$ cat src/rtl/deser_pkg.sv
// Shared types and constants for the serial-to-vector deserializer.
// Holds the FSM state encoding and the counter-width helper.
package deser_pkg;

    localparam int unsigned DEFAULT_WIDTH = 8;

    typedef enum logic [1:0] {
        IDLE  = 2'd0,
        SHIFT = 2'd1,
        STALL = 2'd2
    } state_t;

    // Bits needed to index positions 0..width-1.
    function automatic int unsigned count_width(input int unsigned width);
        return $clog2(width);
    endfunction

endpackage

$ cat src/rtl/deser_shift_reg.sv
// Bit-insert register: writes one serial bit at a given word position.
// Exposes the post-insert word so the caller can capture a completed word.
module deser_shift_reg
    import deser_pkg::*;
#(
    parameter int unsigned WIDTH     = DEFAULT_WIDTH,
    parameter bit          MSB_FIRST = 1'b0,
    localparam int unsigned CW       = count_width(WIDTH)
) (
    input  logic             clk,
    input  logic             rst,
    input  logic             wr_en,
    input  logic             clear,
    input  logic [CW-1:0]    pos,
    input  logic             bit_in,
    output logic [WIDTH-1:0] word
);

    localparam logic [CW-1:0] TOP_POS = CW'(WIDTH - 1);

    logic [WIDTH-1:0] data;
    logic [CW-1:0]    phys;

    // NOTE: always_comb assigns every output a default first, so no path
    // through the block leaves a variable unassigned and no latch is inferred.
    always_comb begin
        phys = MSB_FIRST ? (TOP_POS - pos) : pos;
        word = clear ? '0 : data;
        if (wr_en) begin
            word[phys] = bit_in;
        end
    end

    // NOTE: sequential state uses non-blocking assignments so every flop
    // samples the pre-edge value of its inputs, independent of block order.
    always_ff @(posedge clk or posedge rst) begin
        if (rst) begin
            data <= '0;
        end else if (wr_en || clear) begin
            data <= word;
        end
    end

endmodule

$ cat src/rtl/serial_to_vector_deser.sv
// Framed bit-serial to WIDTH-bit word deserializer with a double-buffered
// valid/ready output (output register plus one hold register).
module serial_to_vector_deser
    import deser_pkg::*;
#(
    parameter int unsigned WIDTH     = DEFAULT_WIDTH,
    parameter bit          MSB_FIRST = 1'b0
) (
    input  logic             clk,
    input  logic             rst,
    input  logic             ser_valid,
    input  logic             ser_bit,
    input  logic             ser_sof,
    output logic             ser_ready,
    output logic             vec_valid,
    output logic [WIDTH-1:0] vec_data,
    input  logic             vec_ready,
    output logic             frame_err
);

    localparam int unsigned   CW       = count_width(WIDTH);
    localparam logic [CW-1:0] LAST_POS = CW'(WIDTH - 1);
    localparam logic [CW-1:0] ONE      = CW'(1);

    if (WIDTH < 2 || WIDTH > 32) begin : g_bad_width
        $error("serial_to_vector_deser: WIDTH must be in 2..32");
    end

    state_t           state;
    logic [CW-1:0]    count;
    logic [WIDTH-1:0] hold_data;
    logic [WIDTH-1:0] word;

    logic             accept;
    logic             drain;
    logic             sr_wr;
    logic             sr_clear;
    logic [CW-1:0]    sr_pos;

    // Ready depends on the state register only, so vec_ready never reaches it.
    assign ser_ready = (state != STALL);
    assign accept    = ser_valid && ser_ready;
    assign drain     = vec_valid && vec_ready;

    always_comb begin
        sr_wr    = 1'b0;
        sr_clear = 1'b0;
        sr_pos   = count;
        if (accept) begin
            if (ser_sof) begin
                sr_wr    = 1'b1;
                sr_clear = 1'b1;
                sr_pos   = '0;
            end else if (state == SHIFT) begin
                sr_wr = 1'b1;
            end
        end
    end

    deser_shift_reg #(
        .WIDTH     (WIDTH),
        .MSB_FIRST (MSB_FIRST)
    ) u_shift_reg (
        .clk    (clk),
        .rst    (rst),
        .wr_en  (sr_wr),
        .clear  (sr_clear),
        .pos    (sr_pos),
        .bit_in (ser_bit),
        .word   (word)
    );

    // NOTE: the hold and output registers are reset as well, so a reset in
    // the middle of a stall leaves no stale word visible on vec_data.
    always_ff @(posedge clk or posedge rst) begin
        if (rst) begin
            state     <= IDLE;
            count     <= '0;
            hold_data <= '0;
            vec_valid <= 1'b0;
            vec_data  <= '0;
            frame_err <= 1'b0;
        end else begin
            frame_err <= 1'b0;
            if (drain) begin
                vec_valid <= 1'b0;
            end

            case (state)
                IDLE: begin
                    if (accept && ser_sof) begin
                        count <= ONE;
                        state <= SHIFT;
                    end
                end

                SHIFT: begin
                    if (accept) begin
                        if (ser_sof) begin
                            frame_err <= (count != '0);
                            count     <= ONE;
                        end else if (count == LAST_POS) begin
                            count <= '0;
                            if (!vec_valid || vec_ready) begin
                                vec_data  <= word;
                                vec_valid <= 1'b1;
                            end else begin
                                hold_data <= word;
                                state     <= STALL;
                            end
                        end else begin
                            count <= count + ONE;
                        end
                    end
                end

                STALL: begin
                    // Output is always occupied here; a drain promotes the held word.
                    if (vec_ready) begin
                        vec_data  <= hold_data;
                        vec_valid <= 1'b1;
                        state     <= SHIFT;
                    end
                end

                default: begin
                    state <= IDLE;
                end
            endcase
        end
    end

endmodule
$ cat config.mk
export PLATFORM = asap7
export DESIGN_NAME = serial_to_vector_deser
export DESIGN_NICKNAME = d
export VERILOG_FILES = /design/src/rtl/deser_pkg.sv /design/src/rtl/deser_shift_reg.sv /design/src/rtl/serial_to_vector_deser.sv
export SDC_FILE = /design/constraint.sdc
export NUM_CORES = 1
export LEC_CHECK = 0
export ABC_AREA = 1
export BUFFER_PORTS_ARGS = -buffer_cell BUFx4_ASAP7_75t_R
export CAP_MARGIN = 20
export CORE_UTILIZATION = 30
export CORNER = WC
export CTS_BUF_LIST = BUFx2_ASAP7_75t_R
export CTS_CLUSTER_DIAMETER = 10
export DETAILED_ROUTE_END_ITERATION = 12
export SYNTH_ARGS = -nofsm -noshare
export SYNTH_HDL_FRONTEND = slang
export SYNTH_HIERARCHICAL = 1
export SYNTH_MINIMUM_KEEP_SIZE = 0
export SYNTH_SLANG_ARGS = --single-unit
export TNS_END_PERCENT = 5
$ cat constraint.sdc
# times in ps, capacitances in fF
create_clock -name clk -period 1010 [get_ports clk]
set_input_delay 252.5 -clock clk [delete_from_list [all_inputs] [get_ports clk]]
set_output_delay 252.5 -clock clk [all_outputs]
set_load 5 [all_outputs]
==> results of run 1 <==
## registers in the layout (all words and copies together) (netlist names)
name              count
hold_data             8
state                 2
count                 3
frame_err             1
vec_data              8
vec_valid             1
u_shift_reg/data      8
## routing by layer
| metal | routed length, um | global-route usage [%] | share of wire, % |
|---|---|---|---|
| M2 | 201 | 9.82 | 41 |
| M3 | 234 | 8.03 | 48 |
| M4 | 43 | 1.79 | 8.8 |
| M5 | 10 | 1.12 | 2.0 |
| M6 | 0 | 0 | 0 |
| M7 | 0 | 0 | 0 |
## how the worst max path moves through the flow
stage               from          end  slack [ps]  cells past startpoint
2_1_floorplan  ser_valid  vec_data[7]         414                     11
5_1_grt         state[0]    ser_ready         261                      3
4_1_cts         state[0]    ser_ready         280                      3
3_3_place_gp   ser_valid  vec_data[6]         240                     11
6_report        state[0]    ser_ready         286                      3
3_5_place_dp   ser_valid  vec_data[7]         236                     11
## power by group
part,internal [mW],switching [mW]
clock,0.00457,0.00990
sequential,0.0327,0.00737
combinational,0.0223,0.0397
total,0.0595,0.0570
## critical path, cell delays in order, from the launching register on
cell,delay (ps)
DFFASRHQNx1,158
NAND2x1,53
BUFx2,98
BUFx4,81
## area by class of cell
class,count,area share (%)
Clock inverter,3,0.476
Multi-Input combinational cell,154,46.8
Tie cell,31,3.69
Tap cell,76,6.03
Inverter,38,5.16
Clock buffer,5,0.992
Sequential cell,31,32.0
Timing Repair Buffer,18,4.84
## metrics by stage
stage | total power, mW | util (%) | hold WS (ps)
CTS | 0.118 | 34.7 | 82.6
finish | 0.117 | 34.7 | 81.3
global route | 0.123 | 34.7 | 84.9
global placement | 0.104 | 34.2 | 82.7
floorplan | 0.0942 | - | 79.4
detailed placement | 0.104 | 34.2 | 83.5
## cells by family after synthesis
kind of cell / after synthesis / synth area share, %
AOI/OAI and AO/OA: 56 / 20.1
buffers and inverters: 49 / 10.2
DFF: 31 / 36.3
other: 2 / 0.271
and+or+nand+nor: 98 / 33.1
## cells in the mapped netlist
library cell and number:
NAND2x2 3, OAI21x1 46, NOR2x2 6, BUFx12f 2, BUFx2 4, NAND3x1 21, AND4x1 1, INVx2 6
OR3x1 3, AOI211x1 1, NOR2x1 19, BUFx4f 1, TIEHIx1 2, BUFx6f 2, OA211x2 1, AND2x2 2
AND3x1 1, INVx3 1, BUFx3 2, AOI21x1 5, AO21x1 3, AND2x4 1, NAND2x1 41, INVx1 29
INVx4 1, DFFASRHQNx1 31, INVx6 1
==> impl_metrics.csv, run 1 <==
group,metric,value,unit
floorplanning,die_x,12.4,um
sta,fmax,1380,MHz
cts,clock_sinks,31,
worst_setup_path,r2r-start,"state[0]",
detailed_routing,firstDrtPassIters,3,
cts,cts-root-buf,"BUFx2",
global_route,gr-usage-all-layers,4.23,%
logic_synthesis,synthTopCellsByArea,"DFFASRHQNx1, OAI21x1, NAND2x1",
layout,final_cell_mix,"OAI21x1, NAND2x1, DFFASRHQNx1, TIEHIx1, INVx1",
cts,hold_buffers,0,
sta,tns,0,ps
logic_synthesis,synth_top_cell_area_share,36.3,%
floorplanning,core,106,um^2
layout,final-seq-area,11.8,um^2
layout,area_growth,13.6,%
worst_setup_path,cp-end-kind,"output pin",
sta,setup_slack,286,ps
sta,finalHoldViolations,0,
placed_design,place_ws,236,ps
floorplanning,fp.dieArea,153,um^2
logic_synthesis,ys_ff_latch,31,
sta,rsz0062_at_grt,"no",
cts,cts-resized-gates,0,
layout,finalNonFillerCells,356,
global_route,grt_pass1_wl,826,um
worst_setup_path,required,758,ps
worst_setup_path,crit_path_max_fanout,19,
global_route,grt_max_degree,24,
layout,nNetsFinal,285,
logic_synthesis,netlist_instances,236,
layout,fillCellCount,504,
power,ir_drop,0.00113,V
floorplanning,num_rows,38,
worst_setup_path,crit_type,"reg -> out",
cts,cts_buffers,5,
logic_synthesis,yosys_warnings,33,
layout,multiInputGateArea,17.2,um^2
worst_setup_path,reg2reg_to,"vec_data[7]",
detailed_routing,ant_nets,0,
power,p_leak,325,nW
floorplanning,die-height,12.4,um
layout,design_area,36.7,um^2
run_status,outcome,"finished, final reports clean",
worst_hold_path,holdPathEnd,"vec_data[3]",
detailed_routing,num_vias,1913,
placed_design,port_buffers,16,
detailed_routing,drc_errors,0,
worst_hold_path,min-delay-start,"vec_data[3]",
logic_synthesis,netlist_area,32.3,um^2
logic_synthesis,syn_area_per_cell,0.137,um^2
sta,maxSlewViolCount,0,
sta,finalCritPeriodShare,71.7,%
worst_setup_path,reg2reg_setup_slack,316,ps
worst_hold_path,hold_depth,1,
logic_synthesis,synth.distinct_cells,27,
layout,antenna_cells,0,
global_route,grt_pass1_vias,1774,
sta,slew_headroom,38.5,%
cts,htree_levels,2,
logic_synthesis,synth_top_area_cell,"DFFASRHQNx1",
detailed_routing,vias_per_cell,5.37,
sta,final-setup-viol-count,0,
worst_setup_path,rr_worst_depth,11,
placed_design,dpl.hpwl,396,um
global_route,grt_overflow,0,
cts,path_clk_slew,49,ps
flow_run,drv_cap,0,
worst_setup_path,start_kind,"flip-flop",
logic_synthesis,yosysSeqAreaShare,36.3,%
worst_hold_path,hold_class,"reg -> reg",
floorplanning,initial_utilization,30.6,%
floorplanning,ioPinCount,17,
layout,layout_commonest_cell,"OAI21x1",
layout,drive_above_1_share,17.1,%
placed_design,gp_congestion,0.503,
power,powerDensity,3180,mW/mm^2
detailed_routing,wire_per_inst,1.37,um
placed_design,place_area,36.2,um^2
sta,finClkSkew,6.19,ps
cts,post-cts-setup-buffers,0,
cts,cts_tree,"done",
detailed_routing,drt_first_iter_violations,15,
worst_setup_path,worst_ep_arrival_time,471,ps
cts,clockBufferDepth,2,
placed_design,dp_cells,348,
cts,clock_latency,75,ps
sta,tightestPinTransition,197,ps
sta,fin_crit,724,ps
detailed_routing,finalWirelength,489,um
Note: power is estimated with default switching activity, not from simulation.
==> run 2, diff against run 1 <==
==> constraint.sdc (replaced) <==
# times in ps, capacitances in fF
create_clock -name clk -period 620 [get_ports clk]
set_input_delay 155 -clock clk [delete_from_list [all_inputs] [get_ports clk]]
set_output_delay 155 -clock clk [all_outputs]
set_load 5 [all_outputs]
==> impl_metrics.csv, run 2 (synthesized netlist as in run 1, its figures left out) <==
group,metric,value,unit
detailed_routing,drt-m2-wl,222,um
layout,design_area,37.1,um^2
global_route,gr-usage-all-layers,4.54,%
worst_hold_path,hold_depth,1,
cts,cts_buffers,5,
worst_hold_path,hold_class,"reg -> reg",
floorplanning,die_x,12.4,um
cts,clock_latency,79,ps
power,p_leak,333,nW
worst_setup_path,crit_family,"simple AND/OR/NAND/NOR gates",
cts,clock_sinks,31,
power,share_seq_of_total_power,32.8,%
floorplanning,die-height,12.4,um
cts,clockBufferDepth,2,
sta,tns,0,ps
global_route,grt_pass1_vias,1902,
placed_design,gp_congestion,0.502,
worst_setup_path,reg2reg_to,"vec_data[1]",
layout,layout_commonest_cell,"OAI21x1",
detailed_routing,drc_errors,0,
floorplanning,ioPinCount,17,
power,intPower,0.0976,mW
cts,cts-root-buf,"BUFx2",
sta,rsz0062_at_grt,"no",
sta,fmax,1740,MHz
sta,tightestPinTransition,199,ps
worst_setup_path,crit_buf_inv,2,
global_route,grt_pass1_wl,895,um
detailed_routing,wl_m3,260,um
detailed_routing,wl_m4,27,um
power,powerDensity,5180,mW/mm^2
sta,slew_headroom,37.9,%
detailed_routing,num_vias,1957,
floorplanning,fp.dieArea,153,um^2
worst_setup_path,start_kind,"flip-flop",
cts,cts_tree,"done",
cts,path_clk_slew,50,ps
worst_setup_path,slowest_stage,"DFFASRHQNx1",
global_route,grt_max_degree,24,
worst_setup_path,reg2reg_setup_slack,46,ps
layout,area_growth,14.6,%
sta,maxSlewViolCount,0,
worst_setup_path,crit_type,"reg -> reg",
worst_setup_path,worst_ep_arrival_time,648,ps
run_status,outcome,"finished, final reports clean",
sta,whs,81.2,ps
worst_setup_path,crit_path_max_fanout,5,
detailed_routing,firstDrtPassIters,3,
sta,fin_crit,574,ps
cts,post-cts-setup-buffers,0,
worst_hold_path,min-delay-start,"vec_data[2]",
detailed_routing,ant_nets,0,
sta,finClkSkew,7.26,ps
flow_run,drv_cap,0,
power,p_sw_share,49.0,%
placed_design,port_buffers,16,
layout,antenna_cells,0,
worst_setup_path,required,694,ps
power,power_frac_clock,12.7,%
layout,reg.largest.list,"hold_data x8, u_shift_reg/data x8, vec_data x8",
floorplanning,core,106,um^2
placed_design,place_area,36.5,um^2
power,p_comb_share,54.5,%
detailed_routing,finalWirelength,521,um
layout,final_cell_mix,"OAI21x1, NAND2x1, DFFASRHQNx1, TIEHIx1, INVx1",
worst_setup_path,cp-end-kind,"flip-flop",
sta,final-setup-viol-count,0,
layout,drive_above_1_share,18.3,%
layout,nNetsFinal,289,
detailed_routing,wire_per_inst,1.45,um
floorplanning,num_rows,38,
sta,finalCritPeriodShare,92.6,%
cts,htree_levels,2,
power,ir_drop,0.00190,V
detailed_routing,drt_first_iter_violations,45,
floorplanning,initial_utilization,30.6,%
placed_design,dpl.hpwl,408,um
worst_setup_path,cp_cell_sequence,"INVx2, NAND2x1, AND3x1, NOR2x1, NAND2x2, INVx4, NAND2x1, OAI21x1, NAND2x1, OAI21x1, NAND3x1, OAI21x1",
power,p_switching,0.0942,mW
sta,finalHoldViolations,0,
detailed_routing,vias_per_cell,5.44,
worst_setup_path,r2r-start,"state[1]",
worst_setup_path,rr_worst_depth,12,
worst_hold_path,holdPathEnd,"vec_data[2]",
worst_setup_path,cp_slowest_stage_delay,124,ps
global_route,grt_overflow,0,
-- run 2: repair_timing --
| item | CTS | global route |
|---|---|---|
| hold buffers | 0 | 0 |
| setup endpoints to repair | 0 | 1 |
| resized for setup | 0 | 1 |
-- run 2: worst max path at each step --
| stage | cells after the start | to | slack (ps) | from |
|---|---|---|---|---|
| 6_report | 12 | vec_data[1] | 46 | state[1] |
| 5_1_grt | 12 | vec_data[1] | 16 | state[1] |
| 4_1_cts | 4 | ser_ready | 12 | state[1] |
| 3_5_place_dp | 11 | vec_data[3] | 38 | ser_valid |
| 3_3_place_gp | 11 | vec_data[5] | 41 | ser_valid |
| 2_1_floorplan | 14 | vec_data[7] | 56 | state[1] |
-- run 2: layer usage --
metal	part of all wire [%]	vias up	global-route usage, %
M1	-	804	-
M2	43	1100	10.6
M5	1.7	0	1.03
M4	5.2	9	1.63
M7	0	-	0
M3	50	44	8.90
M6	0	0	0
-- run 2: through the flow --
| step | util, % | power [mW] | worst slack [ps] | std cells |
|---|---|---|---|---|
| 5_1_grt | 35.0 | 0.202 | 16.0 | 360 |
| 2_1_floorplan | - | 0.153 | 55.5 | 265 |
| 3_3_place_gp | 34.5 | 0.169 | 40.9 | 352 |
| 4_1_cts | 35.0 | 0.195 | 11.8 | 360 |
| 6_report | 35.0 | 0.192 | 45.6 | 360 |
| 3_5_place_dp | 34.5 | 0.170 | 38.4 | 352 |
-- run 2: layout make-up --
class | count | area, um^2
well taps | 76 | 2.22
tie cells | 31 | 1.36
flip-flops and latches | 31 | 11.8
multi-input cells | 154 | 17.2
fillers | 521 | 68.8
clock buffers | 5 | 0.365
repair buffers | 22 | 2.08
inverters | 38 | 1.90
clock inverters | 3 | 0.190
-- run 2: power groups by stage --
stage | registers, mW | logic (mW) | clock network (mW)
after floorplan | 0.0634 | 0.0899 | 0
after global placement | 0.0644 | 0.105 | 0
after detailed placement | 0.0646 | 0.106 | 0
after CTS | 0.0633 | 0.106 | 0.0255
after global routing | 0.0640 | 0.111 | 0.0269
final | 0.0630 | 0.105 | 0.0244
==> run 3, diff against run 2 <==
--- a/config.mk
+++ b/config.mk
@@ -13,6 +13,7 @@
 export CTS_BUF_LIST = BUFx2_ASAP7_75t_R
 export CTS_CLUSTER_DIAMETER = 10
 export DETAILED_ROUTE_END_ITERATION = 12
+export GPL_TIMING_DRIVEN = 0
 export SYNTH_ARGS = -nofsm -noshare
 export SYNTH_HDL_FRONTEND = slang
 export SYNTH_HIERARCHICAL = 1
==> constraint.sdc (replaced) <==
# times in ps, capacitances in fF
create_clock -name clk -period 709 [get_ports clk]
set_input_delay 177.25 -clock clk [delete_from_list [all_inputs] [get_ports clk]]
set_output_delay 177.25 -clock clk [all_outputs]
set_load 5 [all_outputs]
==> impl_metrics.csv, run 3 (synthesized netlist as in run 1, its figures left out) <==
group,metric,value,unit
power,share_seq_of_total_power,32.1,%
cts,clock_sinks,31,
placed_design,gp_congestion,0.524,
floorplanning,core,106,um^2
detailed_routing,vias_per_cell,5.29,
floorplanning,ioPinCount,17,
cts,path_clk_slew,47,ps
global_route,grt_pass1_vias,1846,
worst_setup_path,cp-end-kind,"flip-flop",
cts,post-cts-setup-buffers,0,
cts,htree_levels,2,
worst_setup_path,slowest_stage,"DFFASRHQNx1",
detailed_routing,num_vias,1931,
cts,clock_latency,76,ps
layout,reg.largest.list,"hold_data x8, u_shift_reg/data x8, vec_data x8",
detailed_routing,wire_per_inst,1.34,um
floorplanning,die-height,12.4,um
power,p_switching,0.0820,mW
power,power,0.172,mW
power,ir_drop,0.00165,V
layout,final_cell_mix,"OAI21x1, NAND2x1, DFFASRHQNx1, TIEHIx1, INVx1",
sta,slew_headroom,68.9,%
detailed_routing,wl_m3,248,um
worst_setup_path,required,780,ps
flow_run,drv_cap,0,
layout,drive_above_1_share,20.1,%
floorplanning,fp.dieArea,153,um^2
worst_setup_path,cp_slowest_stage_delay,129,ps
global_route,grt_max_degree,20,
power,power_frac_clock,12.8,%
detailed_routing,drt_first_iter_violations,8,
cts,hold_buffers,0,
cts,clockBufferDepth,2,
detailed_routing,drt-m2-wl,196,um
cts,cts_buffers,5,
run_status,outcome,"finished, final reports clean",
global_route,gr-usage-all-layers,4.33,%
layout,layout_commonest_cell,"OAI21x1",
detailed_routing,drc_errors,0,
floorplanning,initial_utilization,30.6,%
power,powerDensity,4490,mW/mm^2
floorplanning,num_rows,38,
cts,cts_tree,"done",
sta,rsz0062_at_grt,"no",
layout,nNetsFinal,294,
layout,area_growth,18.2,%
detailed_routing,firstDrtPassIters,3,
sta,fin_crit,608,ps
sta,finClkSkew,7.16,ps
cts,cts-resized-gates,0,
worst_setup_path,cp_cell_sequence,"INVx2, NAND2x1, BUFx6f, AND3x1, BUFx6f, AO21x1, NAND2x2, INVx4, NAND2x1, OAI21x1, NAND2x1, OAI21x1, NAND3x1, OAI21x1",
power,p_sw_share,47.8,%
layout,final_util,36.1,%
power,intPower,0.0892,mW
placed_design,dpl.hpwl,408,um
worst_setup_path,crit_type,"reg -> reg",
sta,finalHoldViolations,0,
detailed_routing,wl_m4,35,um
power,p_leak,367,nW
placed_design,port_buffers,15,
worst_setup_path,start_kind,"flip-flop",
detailed_routing,finalWirelength,488,um
worst_hold_path,hold_class,"reg -> reg",
worst_setup_path,worst_ep_arrival_time,679,ps
sta,final-setup-viol-count,0,
sta,tightestPinTransition,99.6,ps
global_route,grt_pass1_wl,850,um
power,p_comb_share,55.1,%
detailed_routing,ant_nets,0,
layout,antenna_cells,0,
cts,cts-root-buf,"BUFx2",
floorplanning,die_x,12.4,um
sta,tns,0,ps
worst_setup_path,crit_path_max_fanout,10,
global_route,grt_overflow,0,
sta,fmax,1650,MHz
sta,finalCritPeriodShare,85.7,%
sta,maxSlewViolCount,0,
[run 3: cell types whose count changed in the layout (fill, tap and decap cells not counted), sizes merged]
cell	previous run	this run
BUF	27	33
INV	41	40
[run 3: worst max-delay path, delay by kind of cell, from the launching register on]
| family | cells | cell delay [ps] |
|---|---|---|
| AOI/OAI and AO/OA | 4 | 127 |
| buffers and inverters | 4 | 137 |
| DFF | 1 | 129 |
| and+or+nand+nor | 6 | 206 |
[run 3: routing by layer]
metal	global-route usage (%)	share of wire (%)
M2	9.71	40
M3	8.72	51
M4	1.68	7.2
M5	0.980	1.4
M6	0	0
M7	0	0
[run 3: power by group through the flow]
| stage | Combinational (mW) | Clock [mW] | Sequential [mW] |
|---|---|---|---|
| after floorplan | 0.0786 | 0 | 0.0555 |
| after global placement | 0.0948 | 0 | 0.0563 |
| after detailed placement | 0.0957 | 0 | 0.0564 |
| after CTS | 0.0958 | 0.0230 | 0.0553 |
| after global routing | 0.100 | 0.0243 | 0.0559 |
| final | 0.0946 | 0.0219 | 0.0551 |
[run 3: area by class of cell]
cell class / instances / area [um^2]
fillers: 536 / 67.6
multi-input cells: 154 / 17.2
flip-flops and latches: 31 / 11.8
well taps: 76 / 2.22
inverters: 38 / 1.91
repair buffers: 16 / 1.79
plain buffers: 11 / 1.40
tie cells: 31 / 1.36
clock buffers: 6 / 0.437
clock inverters: 2 / 0.146
[run 3: per-stage QoR]
step | instances | hold WS (ps) | area [um^2] | setup slack (ps)
floorplan | 265 | 79.4 | 33.6 | 145
global placement | 356 | 82.3 | 37.4 | 108
detailed placement | 357 | 83.0 | 37.6 | 106
CTS | 365 | 82.0 | 38.2 | 99.8
global route | 365 | 83.7 | 38.2 | 77.9
finish | 365 | 80.9 | 38.2 | 101
[run 3: final timing paths]
check                            startpoint            to  slack (ps)  cells after the start
worst min-delay path            vec_data[5]   vec_data[5]          81                      1
worst max-delay path               state[1]   vec_data[7]         101                     14
worst max register to register     state[1]   vec_data[7]         101                     14
worst min register to register  vec_data[5]   vec_data[5]          81                      1
min in group asynchronous               rst      count[0]         116                      2
max in group asynchronous               rst  hold_data[2]         524                      3
